The PDK used here is ASAP7 with modified .lib files: the timing, capacitance and power values were changed, while the .lef, .gds and wire RC files are unchanged. All results below are for the modified .lib, and differ from what the original PDK gives.

--- src/rtl/des128_key_schedule.sv ---
// ---------------------------------------------------------------------------
// des128_key_schedule
//
// Sequential round-key generator for the 128-bit DES expansion. It loads one
// 128-bit master key and then presents the sixteen 96-bit subkeys one at a
// time. Each subkey is consumed by a handshake. The subkeys can come out in
// encryption order or in decryption (reverse) order.
//
// Ports
//   clk       in   1    system clock, rising edge
//   rst_n     in   1    asynchronous active-low reset
//   key_in    in   128  master key, sampled when start is accepted
//   mode      in   1    0 = encrypt order, 1 = decrypt order; sampled on start
//   start     in   1    load request; honoured only in IDLE
//   busy      out  1    high while in RUN
//   sk_valid  out  1    subkey on sk_out is valid
//   sk_ready  in   1    consumer accepts subkey
//   sk_out    out  96   current subkey
//   sk_round  out  4    index of current subkey, 0..15
//   done      out  1    one-cycle pulse after the 16th subkey is accepted
//
// Handshake: a subkey transfers on every rising edge where sk_valid and
// sk_ready are both high. While sk_valid is high and sk_ready is low,
// sk_out, sk_round and the internal C/D registers hold their values.
// sk_valid never drops until its subkey has transferred. The FSM state can
// be observed on busy, which is high exactly when the FSM is in RUN.
// ---------------------------------------------------------------------------
module des128_key_schedule #(
    parameter int ROUNDS = 16,
    parameter int HALF_W = 56,
    parameter int SK_W   = 96
) (
    input  logic            clk,
    input  logic            rst_n,
    input  logic [127:0]    key_in,
    input  logic            mode,
    input  logic            start,
    output logic            busy,
    output logic            sk_valid,
    input  logic            sk_ready,
    output logic [SK_W-1:0] sk_out,
    output logic [3:0]      sk_round,
    output logic            done
);

    localparam logic [3:0] LAST_ROUND = 4'(ROUNDS - 1);

    typedef enum logic {
        IDLE = 1'b0,
        RUN  = 1'b1
    } state_t;

    state_t              state;
    logic [HALF_W-1:0]   c_r;
    logic [HALF_W-1:0]   d_r;
    logic [3:0]          round_r;
    logic                mode_r;

    logic [2*HALF_W-1:0] p_key;
    logic [HALF_W-1:0]   c0;
    logic [HALF_W-1:0]   d0;
    logic [4:0]          n_enc;
    logic [4:0]          n_dec;
    logic                handshake;

    // Remove the LSB of every key byte and pack the remaining 7-bit groups
    // with the most significant byte first.
    function automatic logic [2*HALF_W-1:0] pc1(input logic [127:0] k);
        logic [2*HALF_W-1:0] p;
        p = '0;
        for (int j = 0; j < 16; j++) begin
            p[7*j +: 7] = k[8*j+1 +: 7];
        end
        return p;
    endfunction

    function automatic logic [HALF_W-1:0] rotl(input logic [HALF_W-1:0] x,
                                               input int unsigned n);
        return (x << n) | (x >> (HALF_W - n));
    endfunction

    function automatic logic [HALF_W-1:0] rotr(input logic [HALF_W-1:0] x,
                                               input int unsigned n);
        return (x >> n) | (x << (HALF_W - n));
    endfunction

    // Shift amount for 1-based round n.
    function automatic int unsigned sched(input logic [4:0] n);
        case (n)
            5'd1, 5'd2, 5'd9, 5'd16: return 1;
            default:                 return 2;
        endcase
    endfunction

    assign p_key = pc1(key_in);
    assign c0    = p_key[2*HALF_W-1:HALF_W];
    assign d0    = p_key[HALF_W-1:0];

    // The registers move forward to 1-based round sk_round+2. Decryption
    // walks the same schedule backwards, so it undoes the shift of round
    // 18-n instead.
    assign n_enc = {1'b0, round_r} + 5'd2;
    assign n_dec = 5'd18 - n_enc;

    assign handshake = sk_valid && sk_ready;
    assign sk_out    = {c_r[HALF_W-1:8], d_r[HALF_W-1:8]};
    assign sk_round  = round_r;

    always_ff @(posedge clk or negedge rst_n) begin
        if (!rst_n) begin
            state    <= IDLE;
            c_r      <= '0;
            d_r      <= '0;
            round_r  <= '0;
            mode_r   <= 1'b0;
            busy     <= 1'b0;
            sk_valid <= 1'b0;
            done     <= 1'b0;
        end else begin
            done <= 1'b0;
            case (state)
                IDLE: begin
                    if (start) begin
                        mode_r <= mode;
                        // The decrypt stream starts at the last encrypt
                        // subkey. The total rotation is 28.
                        if (mode) begin
                            c_r <= rotl(c0, 28);
                            d_r <= rotl(d0, 28);
                        end else begin
                            c_r <= rotl(c0, 1);
                            d_r <= rotl(d0, 1);
                        end
                        round_r  <= '0;
                        state    <= RUN;
                        busy     <= 1'b1;
                        sk_valid <= 1'b1;
                    end
                end
                RUN: begin
                    if (handshake) begin
                        if (round_r == LAST_ROUND) begin
                            state    <= IDLE;
                            busy     <= 1'b0;
                            sk_valid <= 1'b0;
                            done     <= 1'b1;
                        end else begin
                            round_r <= round_r + 4'd1;
                            if (mode_r) begin
                                c_r <= rotr(c_r, sched(n_dec));
                                d_r <= rotr(d_r, sched(n_dec));
                            end else begin
                                c_r <= rotl(c_r, sched(n_enc));
                                d_r <= rotl(d_r, sched(n_enc));
                            end
                        end
                    end
                end
                default: state <= IDLE;
            endcase
        end
    end

endmodule

--- config.mk ---
export PLATFORM = asap7
export DESIGN_NAME = des128_key_schedule
export DESIGN_NICKNAME = d
export VERILOG_FILES = /design/src/rtl/des128_key_schedule.sv
export SDC_FILE = /design/constraint.sdc
export NUM_CORES = 1
export LEC_CHECK = 0
export BUFFER_PORTS_ARGS = -buffer_cell BUFx2_ASAP7_75t_R
export CAP_MARGIN = 15
export CORE_MARGIN = 3
export CORE_UTILIZATION = 50
export CORNER = TC
export DETAILED_ROUTE_END_ITERATION = 6
export PLACE_DENSITY = 0.73
export SLEW_MARGIN = 20
export SYNTH_ARGS = -nofsm -noshare
export SYNTH_HDL_FRONTEND = slang
export SYNTH_SLANG_ARGS = --single-unit
export TC_NLDM_LIB_FILES = /design/modified/asap7sc7p5t_AO_RVT_TT_nldm_211120.lib /design/modified/asap7sc7p5t_INVBUF_RVT_TT_nldm_220122.lib /design/modified/asap7sc7p5t_OA_RVT_TT_nldm_211120.lib /design/modified/asap7sc7p5t_SIMPLE_RVT_TT_nldm_211120.lib /design/modified/asap7sc7p5t_SEQ_RVT_TT_nldm_220123.lib
--- constraint.sdc ---
# times in ps, capacitances in fF
create_clock -name clk -period 530 [get_ports clk]
set_clock_uncertainty 15 [all_clocks]
set_input_delay 53 -clock clk [delete_from_list [all_inputs] [get_ports clk]]
set_output_delay 53 -clock clk [all_outputs]
set_load 0.5 [all_outputs]
--- asap7_excerpts/config.mk ---
# Some lines of asap7/config.mk
# The design's config.mk overrides what is set with ?=.
export DONT_USE_CELLS          = *x1p*_ASAP7* *xp*_ASAP7*
export DONT_USE_CELLS          += SDF* ICG*
export MIN_ROUTING_LAYER       ?= M2
export MIN_CLK_ROUTING_LAYER   ?= M4
export MAX_ROUTING_LAYER       ?= M7
--- asap7_excerpts/tech.lef ---
# Some lines of asap7/lef/asap7_tech_1x_201209.lef
LAYER M1
  TYPE ROUTING ;
  DIRECTION VERTICAL ;
  PITCH 0.036 ;
  WIDTH 0.018 ;
END M1
LAYER M2
  TYPE ROUTING ;
  DIRECTION HORIZONTAL ;
  WIDTH 0.018 ;
  PITCH 0.045 0.036 ;
END M2
LAYER M3
  TYPE ROUTING ;
  DIRECTION VERTICAL ;
  PITCH 0.036 ;
  WIDTH 0.018 ;
END M3
LAYER M4
  TYPE ROUTING ;
  DIRECTION HORIZONTAL ;
  PITCH 0.048 ;
  WIDTH 0.024 ;
END M4
LAYER M5
  TYPE ROUTING ;
  DIRECTION VERTICAL ;
  PITCH 0.048 ;
  WIDTH 0.024 ;
END M5
LAYER M6
  TYPE ROUTING ;
  DIRECTION HORIZONTAL ;
  PITCH 0.064 ;
  WIDTH 0.032 ;
END M6
LAYER M7
  TYPE ROUTING ;
  DIRECTION VERTICAL ;
  PITCH 0.064 ;
  WIDTH 0.032 ;
  TYPE ROUTING ;
  DIRECTION VERTICAL ;
END M7
# Some lines of asap7/lef/asap7sc7p5t_28_R_1x_220121a.lef
SITE asap7sc7p5t
  CLASS CORE ;
  SIZE 0.054 BY 0.270 ;
END asap7sc7p5t
--- asap7_excerpts/setRC.tcl ---
# Some lines of asap7/setRC.tcl
# Resistance in kohm and capacitance in fF, per um of wire. Final timing uses extracted values instead.
set_layer_rc -layer M2 -resistance 4.62311E-02 -capacitance 1.84542E-01
set_layer_rc -layer M3 -resistance 3.63251E-02 -capacitance 1.53955E-01
set_layer_rc -layer M4 -resistance 2.03083E-02 -capacitance 1.89434E-01
set_layer_rc -layer M5 -resistance 1.93005E-02 -capacitance 1.71593E-01
set_layer_rc -layer M6 -resistance 1.18619E-02 -capacitance 1.76146E-01
set_layer_rc -layer M7 -resistance 1.25311E-02 -capacitance 1.47030E-01
set_wire_rc -signal -resistance 3.23151E-02 -capacitance 1.73323E-01
set_wire_rc -clock -resistance 5.13971E-02 -capacitance 1.44549E-01
--- asap7_excerpts/modified/cells.lib ---
/* modified .lib (not the original values) */
/* An excerpt, not the whole library; the values are the modified ones that the flow read. It holds,
   for a selection of cell families, the type with the most instances after synthesis. It also
   covers part of the worst setup path after layout. Some of that path's arcs have their delay
   table, with only the index points near the path's slews and loads. Of an arc's conditions, only
   those that set its delay on the path are kept. Further tables are examples, with their first few
   index points only. All files have the units and conditions of the first. Other cells, attributes
   and tables are omitted. */
/* /design/modified/asap7sc7p5t_AO_RVT_TT_nldm_211120.lib (modified) */
library (asap7sc7p5t_AO_RVT_TT_nldm_211120) {
  delay_model : table_lookup;
  capacitive_load_unit (1,ff);
  leakage_power_unit : "1pW";
  time_unit : "1ps";
  voltage_unit : "1V";
  nom_voltage : 0.7;
  lu_table_template (delay_template_7x7_x1) {
    variable_1 : input_net_transition;
    variable_2 : total_output_net_capacitance;
  }
  power_lut_template (power_template_7x7_x1) {
    variable_1 : input_transition_time;
    variable_2 : total_output_net_capacitance;
  }
  cell (AO21x1_ASAP7_75t_R) {
    area : 0.08748;
    leakage_power () {
      value : 211.119;
    }
    pin (Y) {
      direction : output;
      function : "(A1 * A2) + (B)";
      max_capacitance : 46.08;
      internal_power () {
        related_pin : "B";
        when : "(!A1 * !A2)";
        rise_power (power_template_7x7_x1) {
          index_1 ("5, 10");
          index_2 ("0.72, 1.44, 2.88");
          values ( \
            "0.0768147, 0.0798958, 0.0824182", \
            "0.0736531, 0.0765601, 0.0791753" \
          );
        }
      }
    }
    pin (A1) {
      direction : input;
      capacitance : 0.611627;
    }
    pin (A2) {
      direction : input;
      capacitance : 0.627022;
    }
    pin (B) {
      direction : input;
      capacitance : 0.627811;
    }
  }
  cell (AO221x1_ASAP7_75t_R) {
    area : 0.1458;
    pin (Y) {
      direction : output;
      function : "(A1 * A2) + (B1 * B2) + (C)";
      max_capacitance : 46.08;
      timing () {
        related_pin : "B1";
        timing_sense : positive_unate;
        timing_type : combinational;
        when : "(A1 * !A2 * B2 * !C)";
        cell_rise (delay_template_7x7_x1) {
          index_1 ("20, 40");
          index_2 ("0.72, 1.44, 2.88");
          values ( \
            "27.1128, 30.7689, 37.1", \
            "32.6239, 36.351, 42.7142" \
          );
        }
      }
    }
    pin (A1) {
      direction : input;
      capacitance : 0.519101;
    }
    pin (A2) {
      direction : input;
      capacitance : 0.481367;
    }
    pin (B1) {
      direction : input;
      capacitance : 0.56962;
    }
    pin (B2) {
      direction : input;
      capacitance : 0.533449;
    }
    pin (C) {
      direction : input;
      capacitance : 0.529824;
    }
  }
}
/* /design/modified/asap7sc7p5t_INVBUF_RVT_TT_nldm_220122.lib (modified) */
library (asap7sc7p5t_INVBUF_RVT_TT_nldm_211120) {
  lu_table_template (delay_template_7x7_x1) {
    variable_1 : input_net_transition;
    variable_2 : total_output_net_capacitance;
  }
  cell (BUFx2_ASAP7_75t_R) {
    area : 0.0729;
    leakage_power () {
      value : 221.01;
    }
    pin (Y) {
      direction : output;
      function : "A";
      max_capacitance : 92.16;
    }
    pin (A) {
      direction : input;
      capacitance : 0.416738;
    }
  }
  cell (BUFx3_ASAP7_75t_R) {
    area : 0.08748;
    pin (Y) {
      direction : output;
      function : "A";
      max_capacitance : 92.16;
      timing () {
        related_pin : "A";
        timing_sense : positive_unate;
        timing_type : combinational;
        cell_fall (delay_template_7x7_x1) {
          index_1 ("20, 40");
          index_2 ("46.08, 92.16");
          values ( \
            "60.6541, 102.624", \
            "66.0948, 108.055" \
          );
        }
      }
    }
    pin (A) {
      direction : input;
      capacitance : 0.49108;
    }
  }
  cell (INVx1_ASAP7_75t_R) {
    area : 0.04374;
    leakage_power () {
      value : 66.5064;
    }
    pin (Y) {
      direction : output;
      function : "!A";
      max_capacitance : 46.08;
      timing () {
        related_pin : "A";
        timing_sense : negative_unate;
        timing_type : combinational;
        cell_rise (delay_template_7x7_x1) {
          index_1 ("5, 10, 20");
          index_2 ("0.72, 1.44, 2.88");
          values ( \
            "7.04529, 10.0381, 15.887", \
            "8.87335, 11.8482, 17.6592", \
            "11.8251, 15.574, 21.5879" \
          );
        }
      }
    }
    pin (A) {
      direction : input;
      capacitance : 0.545537;
    }
  }
}
/* /design/modified/asap7sc7p5t_OA_RVT_TT_nldm_211120.lib (modified) */
library (asap7sc7p5t_OA_RVT_TT_nldm_211120) {
  lu_table_template (delay_template_7x7_x1) {
    variable_1 : input_net_transition;
    variable_2 : total_output_net_capacitance;
  }
  power_lut_template (power_template_7x7_x1) {
    variable_1 : input_transition_time;
    variable_2 : total_output_net_capacitance;
  }
  cell (OA21x2_ASAP7_75t_R) {
    area : 0.10206;
    leakage_power () {
      value : 254.285;
    }
    pin (Y) {
      direction : output;
      function : "(A1 * B) + (A2 * B)";
      max_capacitance : 92.16;
      timing () {
        related_pin : "A1";
        timing_sense : positive_unate;
        timing_type : combinational;
        cell_rise (delay_template_7x7_x1) {
          index_1 ("5, 10, 20");
          index_2 ("1.44, 2.88, 5.76");
          values ( \
            "14.5141, 17.0518, 21.4563", \
            "15.5606, 18.0966, 22.4957", \
            "17.8384, 20.3359, 24.7427" \
          );
        }
      }
      internal_power () {
        related_pin : "B";
        when : "(!A1 * A2)";
        rise_power (power_template_7x7_x1) {
          index_1 ("5, 10");
          index_2 ("1.44, 2.88");
          values ( \
            "0.147604, 0.154736", \
            "0.144457, 0.151375" \
          );
        }
      }
    }
    pin (A1) {
      direction : input;
      capacitance : 0.587965;
    }
    pin (A2) {
      direction : input;
      capacitance : 0.619984;
    }
    pin (B) {
      direction : input;
      capacitance : 0.607013;
    }
  }
}
/* /design/modified/asap7sc7p5t_SIMPLE_RVT_TT_nldm_211120.lib (modified) */
library (asap7sc7p5t_SIMPLE_RVT_TT_nldm_211120) {
  lu_table_template (delay_template_7x7_x1) {
    variable_1 : input_net_transition;
    variable_2 : total_output_net_capacitance;
  }
  cell (AND2x2_ASAP7_75t_R) {
    area : 0.08748;
    leakage_power () {
      value : 241.155;
    }
    pin (Y) {
      direction : output;
      function : "(A * B)";
      max_capacitance : 92.16;
    }
    pin (A) {
      direction : input;
      capacitance : 0.463993;
    }
    pin (B) {
      direction : input;
      capacitance : 0.505269;
    }
  }
  cell (AND4x1_ASAP7_75t_R) {
    area : 0.10206;
    pin (Y) {
      direction : output;
      function : "(A * B * C * D)";
      max_capacitance : 46.08;
      timing () {
        related_pin : "B";
        timing_sense : positive_unate;
        timing_type : combinational;
        cell_rise (delay_template_7x7_x1) {
          index_1 ("20, 40, 80");
          index_2 ("2.88, 5.76");
          values ( \
            "46.1753, 59.5596", \
            "50.889, 64.3646", \
            "58.3807, 72.0737" \
          );
        }
      }
    }
    pin (A) {
      direction : input;
      capacitance : 0.570835;
    }
    pin (B) {
      direction : input;
      capacitance : 0.53042;
    }
    pin (C) {
      direction : input;
      capacitance : 0.527332;
    }
    pin (D) {
      direction : input;
      capacitance : 0.545068;
    }
  }
  cell (NAND2x1_ASAP7_75t_R) {
    area : 0.08748;
    leakage_power () {
      value : 146.889;
    }
    pin (Y) {
      direction : output;
      function : "(!A) + (!B)";
      max_capacitance : 46.08;
      timing () {
        related_pin : "B";
        timing_sense : negative_unate;
        timing_type : combinational;
        cell_rise (delay_template_7x7_x1) {
          index_1 ("160, 320");
          index_2 ("0.72, 1.44");
          values ( \
            "29.8116, 37.6393", \
            "42.2942, 52.4822" \
          );
        }
      }
    }
    pin (A) {
      direction : input;
      capacitance : 1.14861;
    }
    pin (B) {
      direction : input;
      capacitance : 1.14878;
    }
  }
  cell (NOR2x1_ASAP7_75t_R) {
    area : 0.08748;
    leakage_power () {
      value : 111.605;
    }
    pin (Y) {
      direction : output;
      function : "(!A * !B)";
      max_capacitance : 46.08;
      timing () {
        related_pin : "A";
        timing_sense : negative_unate;
        timing_type : combinational;
        cell_rise (delay_template_7x7_x1) {
          index_1 ("5, 10, 20");
          index_2 ("0.72, 1.44");
          values ( \
            "10.9205, 14.2217", \
            "12.6897, 16.017", \
            "15.4987, 19.2011" \
          );
        }
      }
    }
    pin (A) {
      direction : input;
      capacitance : 0.841142;
    }
    pin (B) {
      direction : input;
      capacitance : 0.854431;
    }
  }
  cell (OR3x1_ASAP7_75t_R) {
    area : 0.08748;
    leakage_power () {
      value : 79.0292;
    }
    pin (Y) {
      direction : output;
      function : "(A) + (B) + (C)";
      max_capacitance : 46.08;
      timing () {
        related_pin : "A";
        timing_sense : positive_unate;
        timing_type : combinational;
        cell_rise (delay_template_7x7_x1) {
          index_1 ("5, 10, 20");
          index_2 ("0.72, 1.44, 2.88");
          values ( \
            "11.9742, 14.7285, 19.9626", \
            "13.4824, 16.2314, 21.4738", \
            "16.0699, 18.8256, 24.0737" \
          );
        }
      }
    }
    pin (A) {
      direction : input;
      capacitance : 0.692066;
    }
    pin (B) {
      direction : input;
      capacitance : 0.647083;
    }
    pin (C) {
      direction : input;
      capacitance : 0.647417;
    }
  }
  cell (TIEHIx1_ASAP7_75t_R) {
    area : 0.04374;
    leakage_power () {
      value : 1.47308;
    }
    pin (H) {
      direction : output;
      function : "1";
    }
  }
  cell (XNOR2x2_ASAP7_75t_R) {
    area : 0.16038;
    leakage_power () {
      value : 196.326;
    }
    pin (Y) {
      direction : output;
      function : "(A * B) + (!A * !B)";
      max_capacitance : 92.16;
      timing () {
        related_pin : "A";
        timing_sense : positive_unate;
        timing_type : combinational;
        when : "B";
        cell_rise (delay_template_7x7_x1) {
          index_1 ("5, 10, 20");
          index_2 ("1.44, 2.88, 5.76");
          values ( \
            "23.2379, 27.1596, 33.8944", \
            "24.4631, 28.3843, 35.1205", \
            "26.8487, 30.757, 37.4681" \
          );
        }
      }
    }
    pin (A) {
      direction : input;
      capacitance : 0.982382;
    }
    pin (B) {
      direction : input;
      capacitance : 0.949751;
    }
  }
}
/* /design/modified/asap7sc7p5t_SEQ_RVT_TT_nldm_220123.lib (modified) */
library (asap7sc7p5t_SEQ_RVT_TT_nldm_220123) {
  lu_table_template (delay_template_7x7) {
    variable_1 : input_net_transition;
    variable_2 : total_output_net_capacitance;
  }
  power_lut_template (passive_power_template_7x1) {
    variable_1 : input_transition_time;
  }
  cell (DFFASRHQNx1_ASAP7_75t_R) {
    area : 0.37908;
    leakage_power () {
      value : 323.182;
    }
    pin (QN) {
      direction : output;
      function : "IQN";
      max_capacitance : 46.08;
      timing () {
        related_pin : "CLK";
        timing_sense : non_unate;
        timing_type : rising_edge;
        cell_rise (delay_template_7x7) {
          index_1 ("10, 20, 40");
          index_2 ("5.76, 11.52");
          values ( \
            "76.7965, 99.8611", \
            "79.9871, 103.071", \
            "85.2863, 108.347" \
          );
        }
      }
    }
    pin (CLK) {
      direction : input;
      capacitance : 0.518447;
      internal_power () {
        when : "(!D * !RESETN * !SETN * !QN)";
        rise_power (passive_power_template_7x1) {
          index_1 ("5, 10");
          values ( \
            "0.165549, 0.163747" \
          );
        }
      }
    }
    pin (D) {
      direction : input;
      capacitance : 0.62908;
    }
    pin (RESETN) {
      direction : input;
      capacitance : 0.828565;
    }
    pin (SETN) {
      direction : input;
      capacitance : 1.20898;
    }
    ff (IQN,IQNN) {
      clear : "!SETN";
      clocked_on : "CLK";
      next_state : "!D";
      preset : "!RESETN";
    }
  }
}
# results with the modified .lib
==> Word level (Yosys, flattened, before mapping) <==
Index checks and enable logic that the tools add are counted.
{ "word_totals": {"in_bits": 133, "ff_bits": 120} }
{ "op_classes": {"n_eq_ne": 13, "n_mux": 37, "n_addsub": 5, "shift": 8, "n_reduce_logical": 6, "bitwise_logic": 9} }
{ "ops": {"columns": ["cell", "n"], "rows": [
  ["two-way mux 56 bit", 10],
  ["two-way mux 32 bit", 8],
  ["bitwise OR 56 bit", 4],
  ["case mux 56 bit (2 select lines)", 2],
  ["<< shifter 56 x 32 -> 56 bit", 4],
  [">> shifter 56 x 32 -> 56 bit", 4],
  ["bitwise OR 56 x 1 -> 56 bit", 2],
  ["bitwise OR 56 x 28 -> 56 bit", 2],
  ["subtractor 6 x 32 -> 32 bit (first input constant)", 2],
  ["two-way mux 4 bit", 3],
  ["== test 5 x 1 -> 1 bit (second input constant)", 2],
  ["== test 5 x 2 -> 1 bit (second input constant)", 2],
  ["== test 5 x 4 -> 1 bit (second input constant)", 2],
  ["== test 5 bit (second input constant)", 2],
  ["two-way mux 1 bit", 9],
  ["case mux 4 bit (2 select lines)", 1],
  ["OR reduction 4 bit", 2],
  ["AND reduction 3 bit", 2],
  ["adder 4 x 2 -> 5 bit (second input constant)", 1],
  ["subtractor 5 bit (first input constant)", 1],
  ["adder 4 x 1 -> 4 bit (second input constant)", 1],
  ["== test 4 bit (second input constant)", 1],
  ["two-way mux 2 bit", 2],
  ["inequality test 2 x 1 -> 1 bit (second input constant)", 2],
  ["5 further kinds", 7]
]} }

==> Longest topological paths before layout <==
{ "logic_depth": {"depth_word": 16, "mapped_depth": 10, "mapped_depth_nobuf": 5} }

==> Worst setup path before layout <==
OpenSTA, ideal clock, no wires.
{ "synth_timing": {"kind": "register to register", "from": "reg round_r[3] (netlist: sk_round[3])", "to": "reg d_r[18]", "path_stages_with_launch": 9, "t_arrival_ps": 252.1, "setup_slack_ps": 238.8, "setup_ps": 24.1, "synth_period_minus_slack_ps": 291.2, "path_cell_list": "DFFASRHQNx1 -> AOI211x1 -> BUFx3 -> BUFx3 -> BUFx2 -> OA21x2 -> AO21x1 -> OA221x2 -> OAI22x1"} }
{ "synth_via": {"elab_chain_cells": 16} }
{ "synth_rtl": {"columns": ["item", "line_no", "rtl"], "rows": [
  ["start, declared", "56", "logic [3:0] round_r;"],
  ["start signal, assigned", "148", "round_r <= round_r + 4'd1;"],
  ["adder 4 x 2 -> 5 bit", "102", "assign n_enc = {1'b0, round_r} + 5'd2;"],
  ["subtractor 5 bit", "103", "assign n_dec = 5'd18 - n_enc;"],
  ["== test 5 x 1 -> 1 bit (tied with other cells)", "89", "case (n)"],
  ["OR reduction 4 bit", "89", null],
  ["two-way mux 2 bit", "89", null],
  ["two-way mux 32 bit", "149", "if (mode_r) begin"],
  ["two-way mux 32 bit", "142", "if (round_r == LAST_ROUND) begin"],
  ["two-way mux 32 bit", "141", "if (handshake) begin"],
  ["two-way mux 32 bit", "121", "case (state)"],
  ["subtractor 6 x 32 -> 32 bit", "84", "return (x >> n) | (x << (HALF_W - n));"],
  ["<< shifter 56 x 32 -> 56 bit", "84", null],
  ["bitwise OR 56 bit", "84", null],
  ["two-way mux 56 bit", "149", null],
  ["two-way mux 56 bit", "142", null],
  ["two-way mux 56 bit", "141", null],
  ["case mux 56 bit (2 select lines)", "121", null],
  ["end signal, assigned", "129", "d_r <= rotl(d0, 28);"],
  ["end signal, assigned", "151", "d_r <= rotr(d_r, sched(n_dec));"],
  ["end signal, assigned", "154", "d_r <= rotl(d_r, sched(n_enc));"],
  ["end, declared", "55", "logic [HALF_W-1:0] d_r;"]
]} }
Several ways; a longest one is shown, not always the timed one. The select of a mux whose other input is x is not followed.
A chain may end at the register's enable or synchronous reset.

==> Worst setup path in the final report <==
{ "layout_timing": {"from": "reg round_r[0] (netlist: sk_round[0])", "to": "reg d_r[36]"} }
The elaborated chain is that of the path after synthesis.

==> Cells and area after synthesis, for the excerpt's cell types <==
{ "synth_cells_by_type": {"columns": ["cell", "n", "total_area_um2"], "rows": [
  ["BUFx2", 282, 20.558],
  ["AO21x1", 238, 20.820],
  ["OA21x2", 211, 21.535],
  ["AND2x2", 145, 12.685],
  ["INVx1", 131, 5.730],
  ["DFFASRHQNx1", 120, 45.490],
  ["NAND2x1", 65, 5.686],
  ["AO221x1", 49, 7.144],
  ["OR3x1", 46, 4.024],
  ["NOR2x1", 16, 1.400],
  ["BUFx3", 13, 1.137],
  ["XNOR2x2", 1, 0.160],
  ["AND4x1", 1, 0.102],
  ["TIEHIx1", 1, 0.044],
  ["other types (17)", 275, 42.078],
  ["total", 1594, 188.592]
]} }

==> Slew, load and delay along the final worst setup path <==
Loads are pin plus wire capacitance. Wire resistance can move a delay away from a plain table lookup.
{ "layout_launch": {"kind": "register to register", "launch_clock_arrival_ps": 66.9} }
{ "layout_arcs": {"columns": ["cell", "arc", "edge_in_out", "input_wire_delay_ps", "in_slew_ps", "fanout", "load_fF", "cell_delay_ps"], "rows": [
  ["DFFASRHQNx1", "CLK->QN", "rise->rise", 0.0, 13.5, 7, 5.83, 77.8],
  ["AND4x1", "B->Y", "rise->rise", 0.8, 62.2, 3, 2.89, 54.9],
  ["BUFx3", "A->Y", "rise->rise", 0.5, 37.7, 26, 22.51, 39.3],
  ["AOI21x1", "B->Y", "rise->fall", 1.3, 66.2, 2, 1.57, 21.7],
  ["BUFx3", "A->Y", "fall->fall", 0.1, 30.1, 68, 67.14, 70.6],
  ["NAND2x1", "B->Y", "fall->rise", 22.1, 161.5, 1, 0.68, 29.4],
  ["AO221x1", "B1->Y", "rise->rise", 0.1, 31.7, 1, 0.89, 31.2],
  ["AO22x1", "B1->Y", "rise->rise", 0.1, 18.0, 1, 0.83, 23.4]
]} }
{ "layout_path_end": {"t_arrival_ps": 440.2, "required_time_ps": 562.1, "setup_slack_ps": 121.9} }

# results with the modified .lib
==> summary.md <==
| Metric | Value |
|---|---|
| Global route hottest layer | `M2` |
| Drt wl/cell | `3.025 um` |
| CP Cell Sequence | `AND4x1, BUFx3, AOI21x1, BUFx3, NAND2x1, AO221x1, AO22x1` |
| Slowest cell delay on critical path | `78 ps` |
| Worst EP arrival | `440 ps` |
| Post-Syn Area | `188.6 um^2` |
| Crit Path Max Fanout | `68` |
| Final min period | `408.1 ps` |
| Synth Area per Inst | `0.1183 um^2` |
| Slew Limit Headroom | `26.66%` |
| DP Cell Count | `1,788` |
| Hold Vio Cnt, Final | `0` |
| CP Class | `register to register` |
| Starting Density | `50.75%` |
| Die X | `25.42 um` |
| Async SR Flop Fraction | `100.0%` |
| Setup slack, reg-to-reg | `122 ps` |
| M2 wire length | `1711 um` |
| CTS resizes | `0` |
| Setup Buffers After CTS | `0` |
| Clock Latency Late Sink | `67 ps` |
| DRT Wirelength | `5517 um` |
| Worst path slowest cell | `DFFASRHQNx1` |
| Leak pwr | `210.4 nW` |
| Final setup viols | `0` |
| Via count | `15,630` |
| M4 WL post-DR | `857 um` |
| Layout area overhead | `5.296%` |
| Post-synth top flop | `DFFASRHQNx1` |
| Fin Setup TNS | `0 ps` |
| Number of global-route vias before repair | `13,658` |
| I/O pin total | `236` |
| Row count | `71` |
| Clk pin slew, worst setup/hold paths | `13 ps` |
| Clk sinks | `120` |
| Most used cell, CP | `BUFx3` |
| Register area | `45.49 um^2` |
| Synth Instances | `1,594` |
| Largest net degree at the start of global routing | `121` |
| PwrDens | `14,200 mW/mm^2` |
| Grt M4 use | `5.218%` |
| # diodes | `0` |
| TritonRoute pass-1 iters | `5` |
| Clock buffer count from CTS | `17` |
| Maximum vdd drop | `6.824 mV` |
| Power consumption | `2.819 mW` |
| Max-cap violations | `0` |
| First-pass GRT wire length | `8083 um` |
| RSZ-0062 raised after global routing | `no` |
| Final antenna-violating net count | `0` |
| Grt total ovfl | `0` |
| Startpoint Class | `register` |
| Area of the multi-input gates | `113.8 um^2` |
| CP bufs+invs | `2` |
| Worst-Margin Slew | `234.7 ps` |
| Cts hold-fix bufs | `1` |
| Fin crit share | `77.00%` |
| CTS Root Cell | `BUFx4` |
| Min-Delay Path Class | `input port to async pin` |
| Synth warn | `1` |
| M2 GRT Util | `20.01%` |
| Critical path capture point type | `register` |
| Layout fillers | `1,997` |
| Iteration-0 DRC Markers | `521` |
| Final nets | `1,804` |
| Delay-heaviest family, CP | `buffers and inverters` |
| H-tree level count | `4` |
| Clk buf depth | `2` |
| Final Cell Area | `198.6 um^2` |
| Sequential share of the synthesized area | `24.12%` |
| Final core occ | `53.43%` |
| DP Area | `193.1 um^2` |
| Status | `finished, final reports clean` |
| Die H | `25.42 um` |
| Fmax | `2450 MHz` |
| Die Area | `646.2 um^2` |
| GR Util M3 | `19.39%` |
| Synthesized flop and latch total | `120` |
| Required @ worst endpoint | `562 ps` |
| Post-DP HPWL | `3816 um` |
| GRT Util Overall | `9.841%` |
| Slew Limit Fails | `0` |
| Cell variety after synth | `31` |
| CTS tree | `done` |
| GPL Wtd Cong | `0.6038` |
| Residual DRC | `0` |
| Core area | `371.6 um^2` |
| Min Hold Slack | `3.654 ps` |
| Non-Filler Instances | `1,824` |
| Drt via density | `8.569` |
| Dpl ws | `130.6 ps` |
| Port Buffers | `219` |
| PnR worst setup slack | `121.9 ps` |
| M3 wire length | `2659 um` |
| Fraction of layout cells with a size suffix above 1 | `43.34%` |
==> worst register-to-register path, stage delays in order, from the launching register on <==
cell,delay [ps]
DFFASRHQNx1,78
AND4x1,56
BUFx3,40
AOI21x1,23
BUFx3,71
NAND2x1,52
AO221x1,31
AO22x1,24
==> area by class of cell <==
| class | instances | area share, % |
|---|---|---|
| multi-input cells | 1035 | 57.32 |
| flip-flops and latches | 120 | 22.91 |
| repair buffers | 246 | 9.927 |
| inverters | 131 | 2.937 |
| tie cells | 120 | 2.643 |
| well taps | 142 | 2.085 |
| clock buffers | 17 | 1.696 |
| clock inverters | 13 | 0.4846 |
==> flip-flops by register name (all words and copies together) (netlist names) <==
register / cells
state: 1
d_r: 56
sk_round: 4
mode_r: 1
c_r: 56
done: 1
sk_valid: 1
==> cell usage after synthesis (all sizes together) (40+ instances only) <==
| master | n | area share, % |
|---|---|---|
| AND2 | 145 | 6.7 |
| AO21 | 238 | 11 |
| AO22 | 49 | 3.4 |
| AO221 | 49 | 3.8 |
| BUF | 307 | 12 |
| DFFASRHQN | 120 | 24 |
| INV | 131 | 3.0 |
| NAND2 | 65 | 3.0 |
| OA21 | 211 | 11 |
| OA221 | 57 | 7.1 |
| OAI21 | 40 | 2.5 |
| OAI22 | 63 | 4.9 |
| OR3 | 46 | 2.1 |
==> path summary, 6_finish.rpt <==
kind	start	endpoint	depth (start not counted)
max	sk_round[0]	d_r[36]	7
min	rst_n	c_r[11]	4
max reg2reg	sk_round[0]	d_r[36]	7
min reg2reg	d_r[48]	d_r[48]	1
max in group asynchronous	rst_n	d_r[40]	6
min in group clk	key_in[101]	c_r[33]	4
==> placed cells by master, fill, tap and decap left out, drive strengths merged, types with 46 or more instances in the layout <==
cell type and instances:
OAI22 63, OA21 211, OA221 57, INV 144
TIEHI 120, BUF 263, DFFASRHQN 120, OR3 46
AO21 238, AO221 49, AND2 145, NAND2 65
AO22 49
==> where the power goes <==
group,internal [mW],switching (mW),leakage (nW)
Combinational,0.992,1.17,179
Sequential,0.272,0.175,22.4
Clock,0.0864,0.125,9.48
==> cells by family (layout without fill, tap and decap cells) <==
family                    count (synthesis)  after routing  share of synthesized area [%]
AOI/OAI and AO/OA                       740            740                          46.52
xor gates and xnor gates                  2              2                         0.1701
buffers and inverters                   438            407                          15.52
DFF                                     120            120                          24.12
other                                     1            120                        0.02319
and+or+nand+nor                         293            293                          13.65
==> per-layer routing <==
| layer | vias up | part of all wire, % |
|---|---|---|
| M1 | 5538 | - |
| M2 | 8562 | 31 |
| M7 | - | 0 |
| M6 | 2 | 0 |
| M4 | 198 | 16 |
| M3 | 1324 | 48 |
| M5 | 6 | 5.2 |
(Power assumes the default switching activity.)
